## src/rtl/usb_bus_master_if.sv

```systemverilog
// usb_bus_master_if
//   Signal bundle between the USB debug/boot initiator and the outside world.
//   It carries two groups of signals:
//     - FT245-style FIFO: usb_din/usb_dout/usb_doe, _rdf/_rd (receive), _txe/wr (transmit)
//     - 68000-style asynchronous bus: bus_req/bus_gnt, addr, bus_dout/bus_doe/bus_din,
//       _as/_ds/rw, _dtack
//   Modports:
//     master - the initiator (drives strobes, address and FIFO controls)
//     slave  - the environment (host FIFO plus bus responder/arbiter)
interface usb_bus_master_if #(
  parameter int ADDR_W = 20
);
  logic [7:0]        usb_din;
  logic [7:0]        usb_dout;
  logic              usb_doe;
  logic              _rdf;
  logic              _rd;
  logic              _txe;
  logic              wr;
  logic              bus_req;
  logic              bus_gnt;
  logic [ADDR_W-1:0] addr;
  logic [7:0]        bus_dout;
  logic              bus_doe;
  logic [7:0]        bus_din;
  logic              _as;
  logic              _ds;
  logic              rw;
  logic              _dtack;

  modport master (
    input  usb_din, _rdf, _txe, bus_gnt, bus_din, _dtack,
    output usb_dout, usb_doe, _rd, wr, bus_req, addr, bus_dout, bus_doe, _as, _ds, rw
  );

  modport slave (
    output usb_din, _rdf, _txe, bus_gnt, bus_din, _dtack,
    input  usb_dout, usb_doe, _rd, wr, bus_req, addr, bus_dout, bus_doe, _as, _ds, rw
  );
endinterface

```

## src/rtl/usb_bus_master.sv

```systemverilog
// usb_bus_master
//   Host-side debug/boot initiator. It pulls command bytes from an FT245-style
//   USB FIFO and runs single byte read/write cycles on a 68000-style
//   asynchronous bus. It returns a status byte, followed by the data byte for
//   reads.
//   Commands:
//     57 A2 A1 A0 D : write D to {A2[3:0],A1,A0}  -> 06 (ok) / 15 (timeout)
//     52 A2 A1 A0   : read                        -> status, data
//     other         : no bus cycle                -> 3F
//   Optional macro USB_BUS_MASTER_AUTOINC_EN: opcode 4E repeats the last R/W at
//   last address + 1. It takes one data byte if the last op was a write. When
//   the macro is undefined, 4E is an unknown opcode.
//   Ports:
//     clk, _reset   clock, asynchronous active-low reset
//     u             FIFO + bus signal bundle (master modport)
//     busy          FSM not in IDLE
//     err           sticky dtack-timeout flag, cleared only by reset
module usb_bus_master #(
  parameter int ADDR_W        = 20,
  parameter int DTACK_TIMEOUT = 255,
  parameter int RD_PULSE      = 2,
  parameter int WR_PULSE      = 2
) (
  input  logic             clk,
  input  logic             _reset,
  usb_bus_master_if.master u,
  output logic             busy,
  output logic             err
);

  localparam logic [7:0] OP_W   = 8'h57;
  localparam logic [7:0] OP_R   = 8'h52;
`ifdef USB_BUS_MASTER_AUTOINC_EN
  localparam logic [7:0] OP_N   = 8'h4E;
`endif
  localparam logic [7:0] ST_OK  = 8'h06;
  localparam logic [7:0] ST_TO  = 8'h15;
  localparam logic [7:0] ST_BAD = 8'h3F;

  // Strobe-to-strobe spacing on the FIFO. It covers the 2-flop synchronizer,
  // so _rdf/_txe already reflect the previous access when they are next sampled.
  localparam int SYNC_GAP = 3;
  localparam int CNT_W    = $clog2(DTACK_TIMEOUT + RD_PULSE + WR_PULSE + SYNC_GAP + 1) + 1;

  typedef enum logic [2:0] {IDLE, FETCH, REQ, ADDR, STROBE, RELEASE, SEND} state_t;
  // Sub-phase of a FIFO byte transfer (shared by FETCH and SEND)
  typedef enum logic [2:0] {P_WAIT, P_PULSE, P_GAP, P_SETUP, P_HOLD} phase_t;

  typedef struct packed {
    state_t            state;
    phase_t            phase;
    logic [CNT_W-1:0]  cnt;
    logic [2:0]        bidx;     // command bytes fetched so far
    logic [4:0][7:0]   cmd;      // opcode, A2, A1, A0, D
    logic [7:0]        rdata;
    logic [7:0]        rep0;     // status byte
    logic              tout;
    logic              two;      // reply carries a data byte
    logic              ridx;     // reply byte being sent
    logic              err;
    logic              rd_n;
    logic              wr;
    logic              usb_doe;
    logic [7:0]        usb_dout;
    logic              bus_req;
    logic [ADDR_W-1:0] addr;
    logic [7:0]        bus_dout;
    logic              bus_doe;
    logic              as_n;
    logic              ds_n;
    logic              rw;
  } regs_t;

  localparam regs_t R_RST = '{state: IDLE, phase: P_WAIT, cnt: '0, bidx: '0, cmd: '0,
                              rdata: '0, rep0: '0, tout: 1'b0, two: 1'b0, ridx: 1'b0,
                              err: 1'b0, rd_n: 1'b1, wr: 1'b0, usb_doe: 1'b0,
                              usb_dout: '0, bus_req: 1'b0, addr: '0, bus_dout: '0,
                              bus_doe: 1'b0, as_n: 1'b1, ds_n: 1'b1, rw: 1'b1};

  regs_t r, rn;

  // Input synchronizers, reset to the idle level of each input
  logic [1:0] rdf_sy, txe_sy, dtack_sy, gnt_sy;
  logic       rdf_s, txe_s, dtack_s, gnt_s;

  always_ff @(posedge clk or negedge _reset) begin
    if (!_reset) begin
      rdf_sy   <= 2'b11;
      txe_sy   <= 2'b11;
      dtack_sy <= 2'b11;
      gnt_sy   <= 2'b00;
    end else begin
      rdf_sy   <= {rdf_sy[0],   u._rdf};
      txe_sy   <= {txe_sy[0],   u._txe};
      dtack_sy <= {dtack_sy[0], u._dtack};
      gnt_sy   <= {gnt_sy[0],   u.bus_gnt};
    end
  end

  assign rdf_s   = rdf_sy[1];
  assign txe_s   = txe_sy[1];
  assign dtack_s = dtack_sy[1];
  assign gnt_s   = gnt_sy[1];

`ifdef USB_BUS_MASTER_AUTOINC_EN
  // Last executed bus op. The reset value makes the first 4E read address 0.
  logic              last_w;
  logic [ADDR_W-1:0] last_addr;
`endif

  // The full 24-bit address from the command; bits above ADDR_W are dropped
  logic [23:0] a24;
  logic        unused_a24;
  assign a24        = {r.cmd[1], r.cmd[2], r.cmd[3]};
  assign unused_a24 = ^a24;

  // Opcode decode: byte count, and the shape of the bus cycle it launches
  logic [2:0]        need;
  logic              bus_op;
  logic              op_rd;
  logic [ADDR_W-1:0] op_addr;
  logic [7:0]        op_data;

  always_comb begin
    need    = 3'd1;
    bus_op  = 1'b0;
    op_rd   = (r.cmd[0] == OP_R);
    op_addr = a24[ADDR_W-1:0];
    op_data = r.cmd[4];
    case (r.cmd[0])
      OP_W: begin need = 3'd5; bus_op = 1'b1; end
      OP_R: begin need = 3'd4; bus_op = 1'b1; end
`ifdef USB_BUS_MASTER_AUTOINC_EN
      OP_N: begin
        need    = last_w ? 3'd2 : 3'd1;
        bus_op  = 1'b1;
        op_rd   = !last_w;
        op_addr = last_addr + ADDR_W'(1);
        op_data = r.cmd[1];
      end
`endif
      default: ;
    endcase
  end

  always_ff @(posedge clk or negedge _reset) begin
    if (!_reset) r <= R_RST;
    else         r <= rn;
  end

  always_comb begin
    rn = r;
    case (r.state)
      IDLE: begin
        if (!rdf_s) begin
          rn.state = FETCH;
          rn.phase = P_PULSE;
          rn.rd_n  = 1'b0;
          rn.cnt   = CNT_W'(1);
          rn.bidx  = 3'd0;
        end
      end

      FETCH: begin
        case (r.phase)
          P_WAIT: begin
            if (!rdf_s) begin
              rn.phase = P_PULSE;
              rn.rd_n  = 1'b0;
              rn.cnt   = CNT_W'(1);
            end
          end
          P_PULSE: begin
            // FIFO data is sampled on the last clock of the _rd pulse
            if (r.cnt == CNT_W'(RD_PULSE)) begin
              rn.cmd[r.bidx] = u.usb_din;
              rn.bidx        = r.bidx + 3'd1;
              rn.rd_n        = 1'b1;
              rn.cnt         = CNT_W'(1);
              rn.phase       = P_GAP;
            end else begin
              rn.cnt = r.cnt + 1'b1;
            end
          end
          default: begin // P_GAP
            if (r.cnt == CNT_W'(SYNC_GAP)) begin
              if (r.bidx == need) begin
                if (bus_op) begin
                  rn.state   = REQ;
                  rn.bus_req = 1'b1;
                end else begin
                  rn.state = SEND;
                  rn.phase = P_WAIT;
                  rn.rep0  = ST_BAD;
                  rn.two   = 1'b0;
                  rn.ridx  = 1'b0;
                end
              end else begin
                rn.phase = P_WAIT;
              end
            end else begin
              rn.cnt = r.cnt + 1'b1;
            end
          end
        endcase
      end

      REQ: begin
        if (gnt_s) begin
          rn.state    = ADDR;
          rn.addr     = op_addr;
          rn.rw       = op_rd;
          rn.bus_dout = op_rd ? r.bus_dout : op_data;
          rn.bus_doe  = !op_rd;
          rn.as_n     = 1'b0;
        end
      end

      ADDR: begin
        rn.state = STROBE;
        rn.ds_n  = 1'b0;
        rn.cnt   = CNT_W'(1);
      end

      STROBE: begin
        if (!dtack_s) begin
          if (r.rw) rn.rdata = u.bus_din;
          rn.tout    = 1'b0;
          rn.state   = RELEASE;
          rn.as_n    = 1'b1;
          rn.ds_n    = 1'b1;
          rn.bus_doe = 1'b0;
        end else if (r.cnt == CNT_W'(DTACK_TIMEOUT)) begin
          rn.err     = 1'b1;
          rn.tout    = 1'b1;
          rn.rdata   = 8'h00;
          rn.state   = RELEASE;
          rn.as_n    = 1'b1;
          rn.ds_n    = 1'b1;
          rn.bus_doe = 1'b0;
        end else begin
          rn.cnt = r.cnt + 1'b1;
        end
      end

      RELEASE: begin
        rn.bus_req = 1'b0;
        rn.rw      = 1'b1;
        rn.state   = SEND;
        rn.phase   = P_WAIT;
        rn.rep0    = r.tout ? ST_TO : ST_OK;
        rn.two     = r.rw;
        rn.ridx    = 1'b0;
      end

      SEND: begin
        case (r.phase)
          P_WAIT: begin
            if (!txe_s) begin
              rn.usb_dout = r.ridx ? r.rdata : r.rep0;
              rn.usb_doe  = 1'b1;
              rn.phase    = P_SETUP;
            end
          end
          P_SETUP: begin
            rn.wr    = 1'b1;
            rn.cnt   = CNT_W'(1);
            rn.phase = P_PULSE;
          end
          P_PULSE: begin
            // The FIFO latches on the falling edge of wr; data stays one more clock
            if (r.cnt == CNT_W'(WR_PULSE)) begin
              rn.wr    = 1'b0;
              rn.phase = P_HOLD;
            end else begin
              rn.cnt = r.cnt + 1'b1;
            end
          end
          P_HOLD: begin
            rn.usb_doe  = 1'b0;
            rn.usb_dout = 8'h00;
            if (r.ridx == r.two) begin
              rn.state = IDLE;
              rn.phase = P_WAIT;
            end else begin
              rn.ridx  = 1'b1;
              rn.cnt   = CNT_W'(1);
              rn.phase = P_GAP;
            end
          end
          default: begin // P_GAP
            if (r.cnt == CNT_W'(SYNC_GAP)) rn.phase = P_WAIT;
            else                           rn.cnt   = r.cnt + 1'b1;
          end
        endcase
      end

      default: rn = R_RST;
    endcase
  end

`ifdef USB_BUS_MASTER_AUTOINC_EN
  always_ff @(posedge clk or negedge _reset) begin
    if (!_reset) begin
      last_w    <= 1'b0;
      last_addr <= '1;
    end else if (r.state == REQ && rn.state == ADDR) begin
      last_w    <= !rn.rw;
      last_addr <= rn.addr;
    end
  end
`endif

  assign u._rd      = r.rd_n;
  assign u.wr       = r.wr;
  assign u.usb_doe  = r.usb_doe;
  assign u.usb_dout = r.usb_dout;
  assign u.bus_req  = r.bus_req;
  assign u.addr     = r.addr;
  assign u.bus_dout = r.bus_dout;
  assign u.bus_doe  = r.bus_doe;
  assign u._as      = r.as_n;
  assign u._ds      = r.ds_n;
  assign u.rw       = r.rw;
  assign busy       = (r.state != IDLE);
  assign err        = r.err;

endmodule

```

## src/flat_wrapper.sv

```systemverilog
// flat-port wrapper written by rule: the top's interface ports become plain ports
module usb_bus_master_flat 
#(
  parameter int ADDR_W        = 20,
  parameter int DTACK_TIMEOUT = 255,
  parameter int RD_PULSE      = 2,
  parameter int WR_PULSE      = 2
)
  (clk, _reset, busy, err, u_usb_din, u__rdf, u__txe, u_bus_gnt, u_bus_din, u__dtack, u_usb_dout, u_usb_doe, u__rd, u_wr, u_bus_req, u_addr, u_bus_dout, u_bus_doe, u__as, u__ds, u_rw);
  usb_bus_master_if #(.ADDR_W(ADDR_W)) u_i ();
  input  logic clk;
  input  logic _reset;
  output logic busy;
  output logic err;
  input wire logic [$bits(u_i.usb_din)-1:0] u_usb_din;
  input wire logic [$bits(u_i._rdf)-1:0] u__rdf;
  input wire logic [$bits(u_i._txe)-1:0] u__txe;
  input wire logic [$bits(u_i.bus_gnt)-1:0] u_bus_gnt;
  input wire logic [$bits(u_i.bus_din)-1:0] u_bus_din;
  input wire logic [$bits(u_i._dtack)-1:0] u__dtack;
  output wire logic [$bits(u_i.usb_dout)-1:0] u_usb_dout;
  output wire logic [$bits(u_i.usb_doe)-1:0] u_usb_doe;
  output wire logic [$bits(u_i._rd)-1:0] u__rd;
  output wire logic [$bits(u_i.wr)-1:0] u_wr;
  output wire logic [$bits(u_i.bus_req)-1:0] u_bus_req;
  output wire logic [$bits(u_i.addr)-1:0] u_addr;
  output wire logic [$bits(u_i.bus_dout)-1:0] u_bus_dout;
  output wire logic [$bits(u_i.bus_doe)-1:0] u_bus_doe;
  output wire logic [$bits(u_i._as)-1:0] u__as;
  output wire logic [$bits(u_i._ds)-1:0] u__ds;
  output wire logic [$bits(u_i.rw)-1:0] u_rw;
  assign u_i.usb_din = u_usb_din;
  assign u_i._rdf = u__rdf;
  assign u_i._txe = u__txe;
  assign u_i.bus_gnt = u_bus_gnt;
  assign u_i.bus_din = u_bus_din;
  assign u_i._dtack = u__dtack;
  assign u_usb_dout = u_i.usb_dout;
  assign u_usb_doe = u_i.usb_doe;
  assign u__rd = u_i._rd;
  assign u_wr = u_i.wr;
  assign u_bus_req = u_i.bus_req;
  assign u_addr = u_i.addr;
  assign u_bus_dout = u_i.bus_dout;
  assign u_bus_doe = u_i.bus_doe;
  assign u__as = u_i._as;
  assign u__ds = u_i._ds;
  assign u_rw = u_i.rw;
  usb_bus_master #(.ADDR_W(ADDR_W), .DTACK_TIMEOUT(DTACK_TIMEOUT), .RD_PULSE(RD_PULSE), .WR_PULSE(WR_PULSE)) u_core (.clk(clk), ._reset(_reset), .u(u_i), .busy(busy), .err(err));
endmodule
```

## config.mk

```make
export PLATFORM = ihp-sg13g2
export DESIGN_NAME = usb_bus_master_flat
export DESIGN_NICKNAME = d
export VERILOG_FILES = /design/src/rtl/usb_bus_master_if.sv /design/src/rtl/usb_bus_master.sv /design/src/flat_wrapper.sv
export SDC_FILE = /design/constraint.sdc
export NUM_CORES = 1
export LEC_CHECK = 0
export BUFFER_PORTS_ARGS = -buffer_cell sg13g2_buf_1
export CAP_MARGIN = 20
export CORE_MARGIN = 25
export CORE_UTILIZATION = 50
export DETAILED_ROUTE_END_ITERATION = 8
export HOLD_SLACK_MARGIN = 0.15
export PLACE_DENSITY = 0.74
export SYNTH_ARGS = -nofsm -noshare
export SYNTH_HDL_FRONTEND = slang
export SYNTH_SLANG_ARGS = --single-unit
```

## constraint.sdc

```tcl
create_clock -name clk -period 1.8 [get_ports clk]
set_clock_uncertainty 0.1 [all_clocks]
set_input_delay 0.18 -clock clk [delete_from_list [all_inputs] [get_ports clk]]
set_output_delay 0.18 -clock clk [all_outputs]
set_load 0.01 [all_outputs]
```

# == After elaboration in Yosys (flattened, before gate mapping) ==
# Index checks and enable logic that the tools add are counted.
# op_classes
add_sub_neg,2
order_cmp,2
eq_ne,47
n_mux,86
n_bitwise,12
reduce_logical,38
# ops
operator,count
43-bit two-way mux,2
8-bit two-way mux,10
40-bit one-hot mux with 2 select lines,1
10-bit two-way mux,6
10-bit one-hot mux with 6 select lines,1
28-bit one-hot mux with 2 select lines,1
3-bit two-way mux,16
40-bit bitwise mux,1
10-bit one-hot mux with 4 select lines,1
30-bit two-way mux,1
13-bit one-hot mux with 2 select lines,1
5-bit OR reduction,5
8-bit demux with 3-bit select,1
3-bit one-hot mux with 4 select lines,2
8-bit one-hot mux with 3 select lines,1
3-bit AND reduction,8
6-bit OR reduction,4
3-bit one-hot mux with 7 select lines,1
10-bit by 2-bit equality test with 1-bit output (second input constant),2
10-bit one-hot mux with 2 select lines,1
19-bit two-way mux,1
2-bit by 1-bit inequality test with 1-bit output (second input constant),9
3-bit inequality test (second input constant),6
9-bit one-hot mux with 2 select lines,1
other kinds (43),104
# word_totals
ff_bits,131
inputBits,22
output_inout_bits,46
wordCells,217

# == Depth between registers and ports, before layout ==
# Gate-level depths: netlist of the first run.
# logic_depth
depth_word,8
depth_mapped,10
ltp_nobuf,6

# == Worst setup path after synthesis of the first run ==
# Ideal clock, no wire load.
# synth_timing
kind,register to register
startpoint,register u_core.r[109] (netlist name)
endpoint,register u_core.r (netlist bit u_core.a24[0])
setup_ns,0.116
t_arrival_ns,1.226
t_required_ns,1.584
setup_slack_ns,0.358
path_stages_with_launch,11
path_buffers,4
synth_period_minus_slack_ns,1.442
path_cell_list,dfrbpq_1 buf_16 nor4_2 nand4_1 buf_2 o21ai_1 buf_2 and3_1 buf_2 a22oi_1 inv_1
# synth_between
elab_chain_cells,3
# synth_rtl
item,line,rtl
"start, declared",usb_bus_master.sv:80,"regs_t r, rn;"
"start signal, assigned",usb_bus_master.sv:148,else r <= rn;
10-bit by 2-bit equality test with 1-bit output,usb_bus_master.sv:175,if (r.cnt == CNT_W'(RD_PULSE)) begin
2-bit by 1-bit inequality test with 1-bit output (no source line),--,
3-bit AND reduction (no source line),--,
# No other way between the ends.
# A chain may end at the register's enable or synchronous reset.

# == Worst setup path in the final report of the first run ==
# layout_timing
startpoint,register u_core.r[121] (netlist name)
endpoint,register u_core.r (netlist bit u_core.a24[4])
# layout_between
elab_chain_cells,4
word_cells_on_any_way,13
cone_classes,eq/ne: 8; mux: 1; bitwise: 1; reduce/logical: 3
# layout_rtl
item,line,rtl
"3-bit by 2-bit equality test with 1-bit output, or another cell as far along",usb_bus_master.sv:153,case (r.state)
6-bit OR reduction (no source line),--,
1-bit inverter (no source line),--,
3-bit AND reduction (no source line),--,
# Several ways; a longest one is shown, not always the timed one.

==> results of run 1 <==
## worst min path at each step
stage	from	endpoint	slack, ps
floorplan	u_core.dtack_sy[0]	u_core.dtack_sy[1]	80
global placement	u_core.dtack_sy[0]	u_core.dtack_sy[1]	80
detailed placement	u_core.dtack_sy[0]	u_core.dtack_sy[1]	80
CTS	u_bus_gnt	u_core.gnt_sy[0]	160
global route	u_bus_gnt	u_core.gnt_sy[0]	150
finish	u_bus_gnt	u_core.gnt_sy[0]	170
## cell usage after synthesis (3+ instances only)
cell type / n
o21ai_1: 82
xnor2_1: 4
nand3_1: 33
and3_1: 7
nor3_1: 10
buf_4: 4
or3_1: 3
or2_1: 7
nor2_1: 31
nand3b_1: 9
buf_2: 19
dfrbpq_1: 123
a221oi_1: 6
nor4_1: 3
inv_1: 99
mux2_1: 10
and2_1: 10
or4_1: 3
nand4_1: 12
nand2_1: 49
nor2b_1: 5
a21oi_1: 33
a21o_1: 8
buf_1: 60
nand2b_1: 11
a22oi_1: 49
## power by group through the flow
stage	Sequential (uW)	Combinational, uW	Clock [uW]
3_3_place_gp	4650	1970	0
5_1_grt	4690	2380	3860
3_5_place_dp	4670	2000	0
6_report	4650	2140	3680
4_1_cts	4650	2070	3710
2_1_floorplan	4570	1550	0
## stage by stage
step,cell area [um2],setup slack (ps),utilization (%),power [uW],setup TNS (ps)
floorplan,11200,358,-,6120,0
global placement,11500,89.3,52.5,6620,0
detailed placement,11500,52.4,52.5,6680,0
CTS,13500,24.4,61.4,10400,0
global route,13500,-8.93,61.8,10900,-12.4
finish,13500,94.7,61.8,10500,0
## state kept, by name, summed over array words and instances, names as in the netlist, 2 cells and up
name               cells
u_core.r              42
u_core.u.usb_dout      8
u_core.u.bus_dout      8
u_core.rdf_sy          2
u_core.txe_sy          2
u_core.dtack_sy        2
u_core.op_data         8
u_core.u.addr         20
u_core.a24            20
u_core.gnt_sy          2
## final cells by class
cell class              instances  area (um2)
inverters                     100         546
multi-input cells             395        3890
fillers                      1087        8390
flip-flops and latches        123        6030
repair buffers                180        1550
clock inverters                 5        27.2
clock buffers                  49        1500
## timing repair
| item | in CTS | in global routing |
|---|---|---|
| resized for setup | 0 | 4 |
| endpoints found under the setup margin | 2 | 45 |
| hold buffers | 24 | 0 |
| hold endpoints to repair | 52 | 0 |
| setup buffers | 4 | 5 |
| pin swaps | 1 | 3 |
## kinds of logic after synthesis
logic type	Yosys count
XOR/XNOR	6
flip-flops	123
buffers and inverters	185
AO/OA/AOI/OAI	178
AND/OR/NAND/NOR	201
multiplexers	10
## critical path, stage by stage (launching register included)
cell      delay [ps]
dfrbpq_1         240
buf_2            150
buf_1            150
nor2_1           130
nand2_1          230
o21ai_1          390
a22oi_1          160
inv_1             50
## cells in the final DEF (no fill, tap or decap), types with 24 or more instances in the layout
| cell type | count |
|---|---|
| buf_1 | 147 |
| dfrbpq_1 | 123 |
| inv_1 | 104 |
| o21ai_1 | 82 |
| nand2_1 | 49 |
| a22oi_1 | 49 |
| buf_8 | 34 |
| a21oi_1 | 33 |
| nand3_1 | 33 |
| nor2_1 | 31 |
| dlygate4sd3_1 | 24 |
## layer usage
metal | share of wire (%) | GRT usage [%] | wire length [um]
Metal5 | 0.29 | 0 | 65
Metal2 | 51 | 19.8 | 11600
Metal3 | 43 | 11.6 | 9690
Metal4 | 6.2 | 0.449 | 1400
==> reports/results.tsv, run 1 <==
stage	metric	value	unit
outcome	status	finished, violations left	
outcome	violations	max-fanout violations	
setup_path	startpoint	u_core.r[121]	
detailed_routing	wl_per_cell	26.7	um
pwr	power.internal	7880	uW
sta	period_needed	1710	ps
setup_path	r2r_start	u_core.r[121]	
global_route	grt_usage	7.73	%
yosys	synth_area_per_cell	15.9	um2
detailed_routing	viasPerCell	6.42	
pwr	p_switching	2600	uW
cells_and_area	syn2layout_area_growth	21.1	%
setup_path	cp.required	1940	ps
sta	whs	172	ps
placement	place_congestion	0.523	
floorplanning	initial_core_util	51.0	%
floorplanning	die_x	200	um
yosys	synthSimpleGateAreaFrac	16.5	%
setup_path	cp-start-kind	flip-flop	
yosys	synth_xor_area_share	0.779	%
detailed_routing	drc	0	
hold_path	whs_path_depth	2	
pwr	pwr-share-clk	35.2	%
sta	hold_violations	0	
detailed_routing	ant_nets	0	
yosys	yosys.area.top_type	dfrbpq_1	
cells_and_area	finalNonFillerCells	852	
sta	worstMarginPinSlew	388	ps
global_route	grt_pass1_wl	35.6	mm
cts	clock-root-buffer	buf_8	
cts	cts_sinks	123	
yosys	synth.area.top_cells	dfrbpq_1, o21ai_1, inv_1	
cts	clk_path_buf_depth	3	
cts	cts_tree	done	
cts	clk_latency	360	ps
placement	port_buffers	67	
floorplanning	fp.dieArea	39800	um2
cts	cts_buffers	49	
hold_path	hold_path_class	input port to flip-flop	
detailed_routing	drtIter0Drc	357	
placement	placed_cells	765	
yosys	synth-compound-area-share	15.8	%
floorplanning	fp.dieH	200	um
cells_and_area	nets	871	
sta	drv_slew	0	
yosys	yosysUniqueCellTypes	37	
setup_path	ff2ff_path_depth	7	
detailed_routing	drt_wl_total	22.8	mm
pwr	powerDensity	773	nW/um2
setup_path	reg2reg_setup_slack	90	ps
yosys	yosys.area.top_type_share	53.9	%
placement	hpwlAfterDp	16.3	mm
floorplanning	num_rows	39	
yosys	synth_area	11200	um2
global_route	grt_max_degree	17	
floorplanning	pin_count	68	
floorplanning	core	21900	um2
yosys	ys.warnings.count	1	
yosys	synth_fp_nets	725	
setup_path	r2r-end	u_core.a24[4]	
pwr	pwr-share-seq	44.4	%
pwr	ir_worst_vdd	23.0	mV
pwr	p_leak	0.622	uW
cts	clk_pin_slew_worst_paths	20	ps
pwr	sw_frac_of_total	24.8	%
setup_path	endpoint_kind	flip-flop	
sta	finalSetupViolCount	0	
setup_path	worstSetupPathType	flip-flop to flip-flop	
global_route	antenna_found_initial	0	
sta	slew_headroom	84.5	%
cells_and_area	antenna-diode-count	0	
cells_and_area	drive_gt1_share	7.98	%
yosys	synth_comb_area_leader	simple AND/OR/NAND/NOR gates	
setup_path	critPathArrivalTime	1850	ps
floorplanning	taps	0	
flow_run	max-cap-violations	0	
global_route	grt_pass1_vias	5413	
yosys	synth_ff_type	dfrbpq_1	
yosys	ys_ff_latch	123	
pwr	share_comb_of_total_power	20.4	%
yosys	synth_mux_area_share	1.62	%
detailed_routing	drt_first_pass_iters	5	
yosys	synth_cells	703	
sta	period_share	94.7	%
global_route	overflow	0	
yosys	ys_seq_area_share	53.9	%
setup_path	worstPathMaxFanout	8	
setup_path	crit_path_end	u_core.a24[4]	
cts	h-tree-depth	5	
sta	fmax	0.586	GHz
sta	drv_fanout	1	
detailed_routing	dr_total_vias	5471	
Note: power is estimated with default switching activity, not from simulation.
==> run 2, diff against run 1 <==
--- a/config.mk
+++ b/config.mk
@@ -10,7 +10,7 @@
 export CORE_MARGIN = 25
 export CORE_UTILIZATION = 50
 export DETAILED_ROUTE_END_ITERATION = 8
-export HOLD_SLACK_MARGIN = 0.15
+export HOLD_SLACK_MARGIN = 0.03
 export PLACE_DENSITY = 0.74
 export SYNTH_ARGS = -nofsm -noshare
 export SYNTH_HDL_FRONTEND = slang
==> constraint.sdc (replaced) <==
create_clock -name clk -period 1.88 [get_ports clk]
set_clock_uncertainty 0.1 [all_clocks]
set_input_delay 0.188 -clock clk [delete_from_list [all_inputs] [get_ports clk]]
set_output_delay 0.188 -clock clk [all_outputs]
set_load 0.01 [all_outputs]
==> run 2 against run 1 <==
  * The flow still finishes with violations (max-fanout violations)
  * Highest routed layer unchanged
  * Non-clock buffer count down 22
  * Combinational power down 8%
  * Via count down 2.1%
  * Largest power group unchanged
  * Maximum frequency shrank 1.4%
==> reports/results.tsv, run 2 (synthesis results as in run 1) <==
stage	metric	value	unit	change
outcome	status	finished, violations left		
outcome	violations	max-fanout violations		
hold_path	whs_path_depth	0		-2
setup_path	r2r_start	u_core.r[121]		
pwr	powerDensity	745	nW/um2	-3.6%
sta	final.setup.tns	0	ps	unchanged
detailed_routing	viasPerCell	6.45		+0.49%
floorplanning	num_rows	39		unchanged
global_route	antenna_found_initial	0		unchanged
setup_path	reg2reg_setup_slack	150	ps	+60 ps
sta	fin_ws	151	ps	+56.4 ps
sta	worstMarginPinSlew	391	ps	+3.18 ps
detailed_routing	drt_wl_total	22.6	mm	-0.63%
pwr	p_leak	0.635	uW	+2.1%
setup_path	cp-start-kind	flip-flop		
detailed_routing	wl_per_cell	27.3	um	+2.0%
sta	rsz0062_at_grt	false		
detailed_routing	ant_nets	0		unchanged
setup_path	cp.required	2030	ps	+90 ps
cells_and_area	finalNonFillerCells	830		-2.6%
cells_and_area	antenna-diode-count	0		unchanged
floorplanning	fp.dieH	200	um	unchanged
setup_path	worstSetupPathType	flip-flop to flip-flop		
global_route	grt_pass1_wl	35.5	mm	-0.28%
cells_and_area	largest_reg_flops	42		unchanged
global_route	overflow	0		unchanged
global_route	grt_max_degree	17		unchanged
cells_and_area	regMostFlops	u_core.r		
setup_path	endpoint_kind	flip-flop		
detailed_routing	drtIter0Drc	358		+0.28%
cts	clk_pin_slew_worst_paths	30	ps	about the same
cts	h-tree-depth	5		unchanged
sta	finalSetupViolCount	0		unchanged
cts	cts_tree	done		
placement	placed_cells	755		-1.3%
placement	post-place-ws	128	ps	+75.3 ps
placement	place_congestion	0.524		+0.33%
cts	clk_latency	370	ps	about the same
placement	hpwlAfterDp	16.5	mm	+1.4%
sta	drv_slew	0		unchanged
floorplanning	pin_count	68		unchanged
cts	clock-root-buffer	buf_8		
floorplanning	die_x	200	um	unchanged
floorplanning	taps	0		unchanged
setup_path	worstPathMaxFanout	6		-2
hold_path	hold_start	u_core.rdf_sy[0]		
cts	cts_sinks	123		unchanged
global_route	grt_pass1_vias	5364		-0.91%
flow_run	max-cap-violations	0		unchanged
cells_and_area	nets	849		-2.5%
cts	clk_path_buf_depth	3		unchanged
hold_path	hold_path_class	flip-flop to flip-flop		
cells_and_area	final_common_cell	buf_1		
detailed_routing	dr_total_vias	5356		-2.1%
sta	slew_headroom	84.4	%	-0.13 points
detailed_routing	drt_first_pass_iters	5		unchanged
sta	hold_violations	0		unchanged
pwr	finalPower	9940	uW	-5.1%
sta	period_share	92.0	%	-2.8 points
setup_path	ff2ff_path_depth	8		+1
sta	period_needed	1730	ps	+23.6 ps
sta	drv_fanout	1		unchanged
global_route	grt_usage	7.72	%	-0.012 points
floorplanning	fp.dieArea	39800	um2	unchanged
setup_path	r2r-end	u_core.r[119]		
cells_and_area	drive_gt1_share	7.95	%	-0.029 points
sta	fmax	0.578	GHz	-1.4%
pwr	ir_worst_vdd	11.7	mV	-49%
placement	port_buffers	67		unchanged
cells_and_area	final_cell_mix	buf_1, dfrbpq_1, inv_1, o21ai_1		
floorplanning	core	21900	um2	unchanged
cells_and_area	syn2layout_area_growth	19.3	%	
cells_and_area	n_fill_cell	1095		+0.74%
setup_path	startpoint	u_core.r[121]		
setup_path	critPathArrivalTime	1870	ps	+20 ps
floorplanning	initial_core_util	51.0	%	unchanged
cts	cts_buffers	49		unchanged
detailed_routing	drc	0		unchanged
hold_path	holdPathEnd	u_core.rdf_sy[1]		
[run 2: worst max path at each step]
stage                           end  slack [ps]  cells past startpoint
3_3_place_gp   u_core.u.bus_dout[6]         100                      7
4_1_cts               u_core.r[116]         110                      8
3_5_place_dp   u_core.u.bus_dout[4]         130                      7
2_1_floorplan         u_core.a24[0]         440                     10
5_1_grt               u_core.r[116]          20                      8
6_report              u_core.r[119]         150                      8
[run 2: cell type report]
type                       count  area (um2)  share of cell area (%)
inverter                     100         546                    4.10
clock buffer                  49        1500                    11.3
multi-input combinational    395        3890                    29.1
clock inverter                 5        27.2                   0.204
timing repair buffer         158        1350                    10.1
sequential                   123        6030                    45.2
[run 2: worst max-delay path: stages (launching register included)]
cell and delay [ps]:
dfrbpq_1 210, buf_1 130, buf_1 150, or2_1 160, nor2_2 100, nand2_1 130
nor4_1 230, or4_1 210, mux2_1 190
[run 2: timing repair]
action,in CTS,in global routing
setup endpoints to repair,0,16
endpoints found under the hold margin,48,0
setup buffers,0,1
hold buffers,20,0
gates resized for setup,0,2
[run 2: layer usage]
| layer | track usage, % | vias to the layer above | routed length, um |
|---|---|---|---|
| Metal1 | - | 2688 | - |
| Metal2 | 19.2 | 2479 | 11400 |
| Metal3 | 12.0 | 183 | 10000 |
| Metal4 | 0.494 | 6 | 1140 |
| Metal5 | 0 | - | 31 |
[run 2: through the flow]
stage / instance area [um2] / util (%) / hold WS, ps
finish: 13300 / 60.8 / 86.1
CTS: 13300 / 60.7 / 87.7
floorplan: 11200 / - / 83.6
global route: 13300 / 60.8 / 84.4
global placement: 11500 / 52.2 / 84.5
detailed placement: 11500 / 52.2 / 84.2
[run 2: report_power, final]
part           internal, uW  total (uW)  switching, uW
registers              4240        4460            222
clock network          2520        3510            984
logic                   723        1970           1250
==> run 3, diff against run 2 <==
--- a/config.mk
+++ b/config.mk
@@ -7,11 +7,13 @@
 export LEC_CHECK = 0
 export BUFFER_PORTS_ARGS = -buffer_cell sg13g2_buf_1
 export CAP_MARGIN = 20
+export CELL_PAD_IN_SITES_DETAIL_PLACEMENT = 0
+export CELL_PAD_IN_SITES_GLOBAL_PLACEMENT = 1
 export CORE_MARGIN = 25
-export CORE_UTILIZATION = 50
+export CORE_UTILIZATION = 47
 export DETAILED_ROUTE_END_ITERATION = 8
 export HOLD_SLACK_MARGIN = 0.03
-export PLACE_DENSITY = 0.74
+export PLACE_DENSITY = 0.85
 export SYNTH_ARGS = -nofsm -noshare
 export SYNTH_HDL_FRONTEND = slang
 export SYNTH_SLANG_ARGS = --single-unit
==> run 3 against run 2 <==
  * Critical path type unchanged
  * Register-to-register slack worse by 20 ps
  * The run still ends with max-fanout violations unresolved
  * Power rose by 0.52%
  * Critical path depth down 1
  * Clock power about the same
==> reports/results.tsv, run 3 (synthesis results as in run 1) <==
stage	metric	value	unit	change
outcome	status	finished, violations left		
outcome	violations	max-fanout violations		
global_route	overflow	0		unchanged
pwr	powerDensity	746	nW/um2	+0.14%
floorplanning	initial_core_util	48.1	%	-2.8 points
setup_path	reg2reg_setup_slack	130	ps	-20 ps
cts	clk_latency	360	ps	about the same
setup_path	cp_slowest_cell	o21ai_1		
sta	drv_slew	0		unchanged
cells_and_area	regMostFlops	u_core.r		
placement	hpwlAfterDp	16.7	mm	+1.2%
setup_path	r2r_start	u_core.r[121]		
floorplanning	num_rows	40		+2.6%
pwr	p_leak	0.711	uW	+12%
sta	period_share	93.3	%	+1.3 points
global_route	grt_pass1_vias	5378		+0.26%
sta	fmax	0.570	GHz	-1.4%
sta	finalSetupViolCount	0		unchanged
sta	hold_violations	0		unchanged
cells_and_area	final_common_cell	buf_1		
detailed_routing	dr_total_vias	5303		-0.99%
setup_path	critPathArrivalTime	1890	ps	+20 ps
cells_and_area	largest_reg_flops	42		unchanged
global_route	grt_usage	7.22	%	-0.50 points
setup_path	worstPathMaxFanout	8		+2
pwr	power.internal	7530	uW	+0.66%
detailed_routing	drc	0		unchanged
floorplanning	fp.dieH	204	um	+2.4%
hold_path	hold_path_class	flip-flop to flip-flop		
setup_path	worstSetupPathType	flip-flop to flip-flop		
floorplanning	pin_count	68		unchanged
detailed_routing	wl_per_cell	26.5	um	-2.6%
global_route	antenna_found_initial	0		unchanged
setup_path	cp.required	2020	ps	about the same
cts	clock-root-buffer	buf_8		
sta	period_needed	1750	ps	+24.9 ps
sta	slew_headroom	81.4	%	-3.0 points
cts	h-tree-depth	5		unchanged
sta	final.setup.tns	0	ps	unchanged
sta	whs	90.6	ps	+4.47 ps
floorplanning	taps	0		unchanged
sta	worstMarginPinSlew	467	ps	+75.7 ps
setup_path	cp_common_cell	buf_1		
hold_path	holdPathEnd	u_core.gnt_sy[1]		
pwr	share_comb_of_total_power	19.9	%	about the same
cts	cts_resized	0		unchanged
placement	place_congestion	0.518		-1.3%
sta	rsz0062_at_grt	false		
pwr	pwr-share-seq	45.0	%	about the same
pwr	pwr-share-clk	35.1	%	-0.2 points
pwr	sw_frac_of_total	24.6	%	-0.10 points
cells_and_area	drive_gt1_share	7.39	%	-0.56 points
cells_and_area	nets	858		+1.1%
setup_path	cpPeakStageDelay	400	ps	+170 ps
global_route	grt_max_degree	17		unchanged
floorplanning	core	23200	um2	+5.9%
hold_path	whs_path_depth	0		unchanged
cts	clk_pin_slew_worst_paths	20	ps	about the same
floorplanning	fp.dieArea	41700	um2	+4.8%
detailed_routing	drt_first_pass_iters	4		-1
setup_path	path_cells	buf_1 > buf_1 > nor2_1 > nand2_1 > o21ai_1 > a22oi_1 > inv_1		
detailed_routing	drt_wl_total	22.3	mm	-1.6%
setup_path	cp_top_family	compound AO/OA/AOI/OAI gates		
hold_path	hold_start	u_core.gnt_sy[0]		
setup_path	endpoint_kind	flip-flop		
cts	cts_sinks	123		unchanged
setup_path	critical_path_buf_inv_count	3		+1
pwr	p_switching	2460	uW	+0.11%
sta	drv_fanout	1		unchanged
cts	cts_buffers	49		unchanged
cts	clk_path_buf_depth	3		unchanged
cells_and_area	syn2layout_area_growth	19.7	%	
cts	cts_tree	done		
setup_path	r2r-end	u_core.r[70]		
detailed_routing	drtIter0Drc	316		-12%
detailed_routing	viasPerCell	6.32		-2.1%
flow_run	max-cap-violations	0		unchanged
global_route	grt_pass1_wl	35.6	mm	+0.30%
pwr	ir_worst_vdd	13.6	mV	+16%
floorplanning	die_x	204	um	+2.4%
cells_and_area	antenna-diode-count	0		unchanged
placement	port_buffers	67		unchanged
cells_and_area	final_cell_mix	buf_1, dfrbpq_1, inv_1, o21ai_1		
detailed_routing	ant_nets	0		unchanged
setup_path	cp-start-kind	flip-flop		
setup_path	ff2ff_path_depth	7		-1
-- run 3: stage by stage --
stage / area, um2 / power [uW] / std cells / worst slack [ps] / utilization (%)
3_5_place_dp: 11500 / 6450 / 760 / 153 / 49.4
2_1_floorplan: 11200 / 5860 / 703 / 438 / -
3_3_place_gp: 11500 / 6400 / 760 / 201 / 49.4
5_1_grt: 13400 / 10400 / 839 / 7.32 / 57.6
6_report: 13400 / 9990 / 839 / 126 / 57.6
4_1_cts: 13300 / 10000 / 834 / 152 / 57.4
-- run 3: timing repair --
action | in CTS | in global routing
endpoints found under the hold margin | 45 | 0
setup buffers | 0 | 5
hold buffers | 20 | 0
setup endpoints to repair | 0 | 2
-- run 3: worst max path at each step --
stage,start,endpoint,cells past startpoint
after floorplan,u_core.r[109],u_core.a24[0],10
after global placement,u_core.r[121],u_core.a24[15],7
after detailed placement,u_core.r[121],u_core.a24[8],7
after CTS,u_core.r[121],u_core.a24[8],7
after global routing,u_core.r[111],u_core.r[49],6
final,u_core.r[121],u_core.r[70],7
-- run 3: metal layers --
metal   GRT usage [%]  part of all wire (%)  routed length, um
Metal4          0.189                   3.9                865
Metal2           17.9                    51              11400
Metal3           11.5                    45              10000
Metal5              0                     0                  0
-- run 3: power groups by stage --
stage	registers (uW)	clock network, uW	logic, uW
after floorplan	4370	0	1480
after global placement	4500	0	1900
after detailed placement	4520	0	1920
after CTS	4490	3540	1970
after global routing	4530	3680	2220
final	4490	3510	1990
-- run 3: area by class of cell --
cell class | count | area, um2
clock buffer | 49 | 1500
clock inverter | 5 | 27.2
inverter | 100 | 546
timing repair buffer | 167 | 1410
multi-input combinational | 395 | 3880
sequential | 123 | 6030
fill | 1196 | 9840
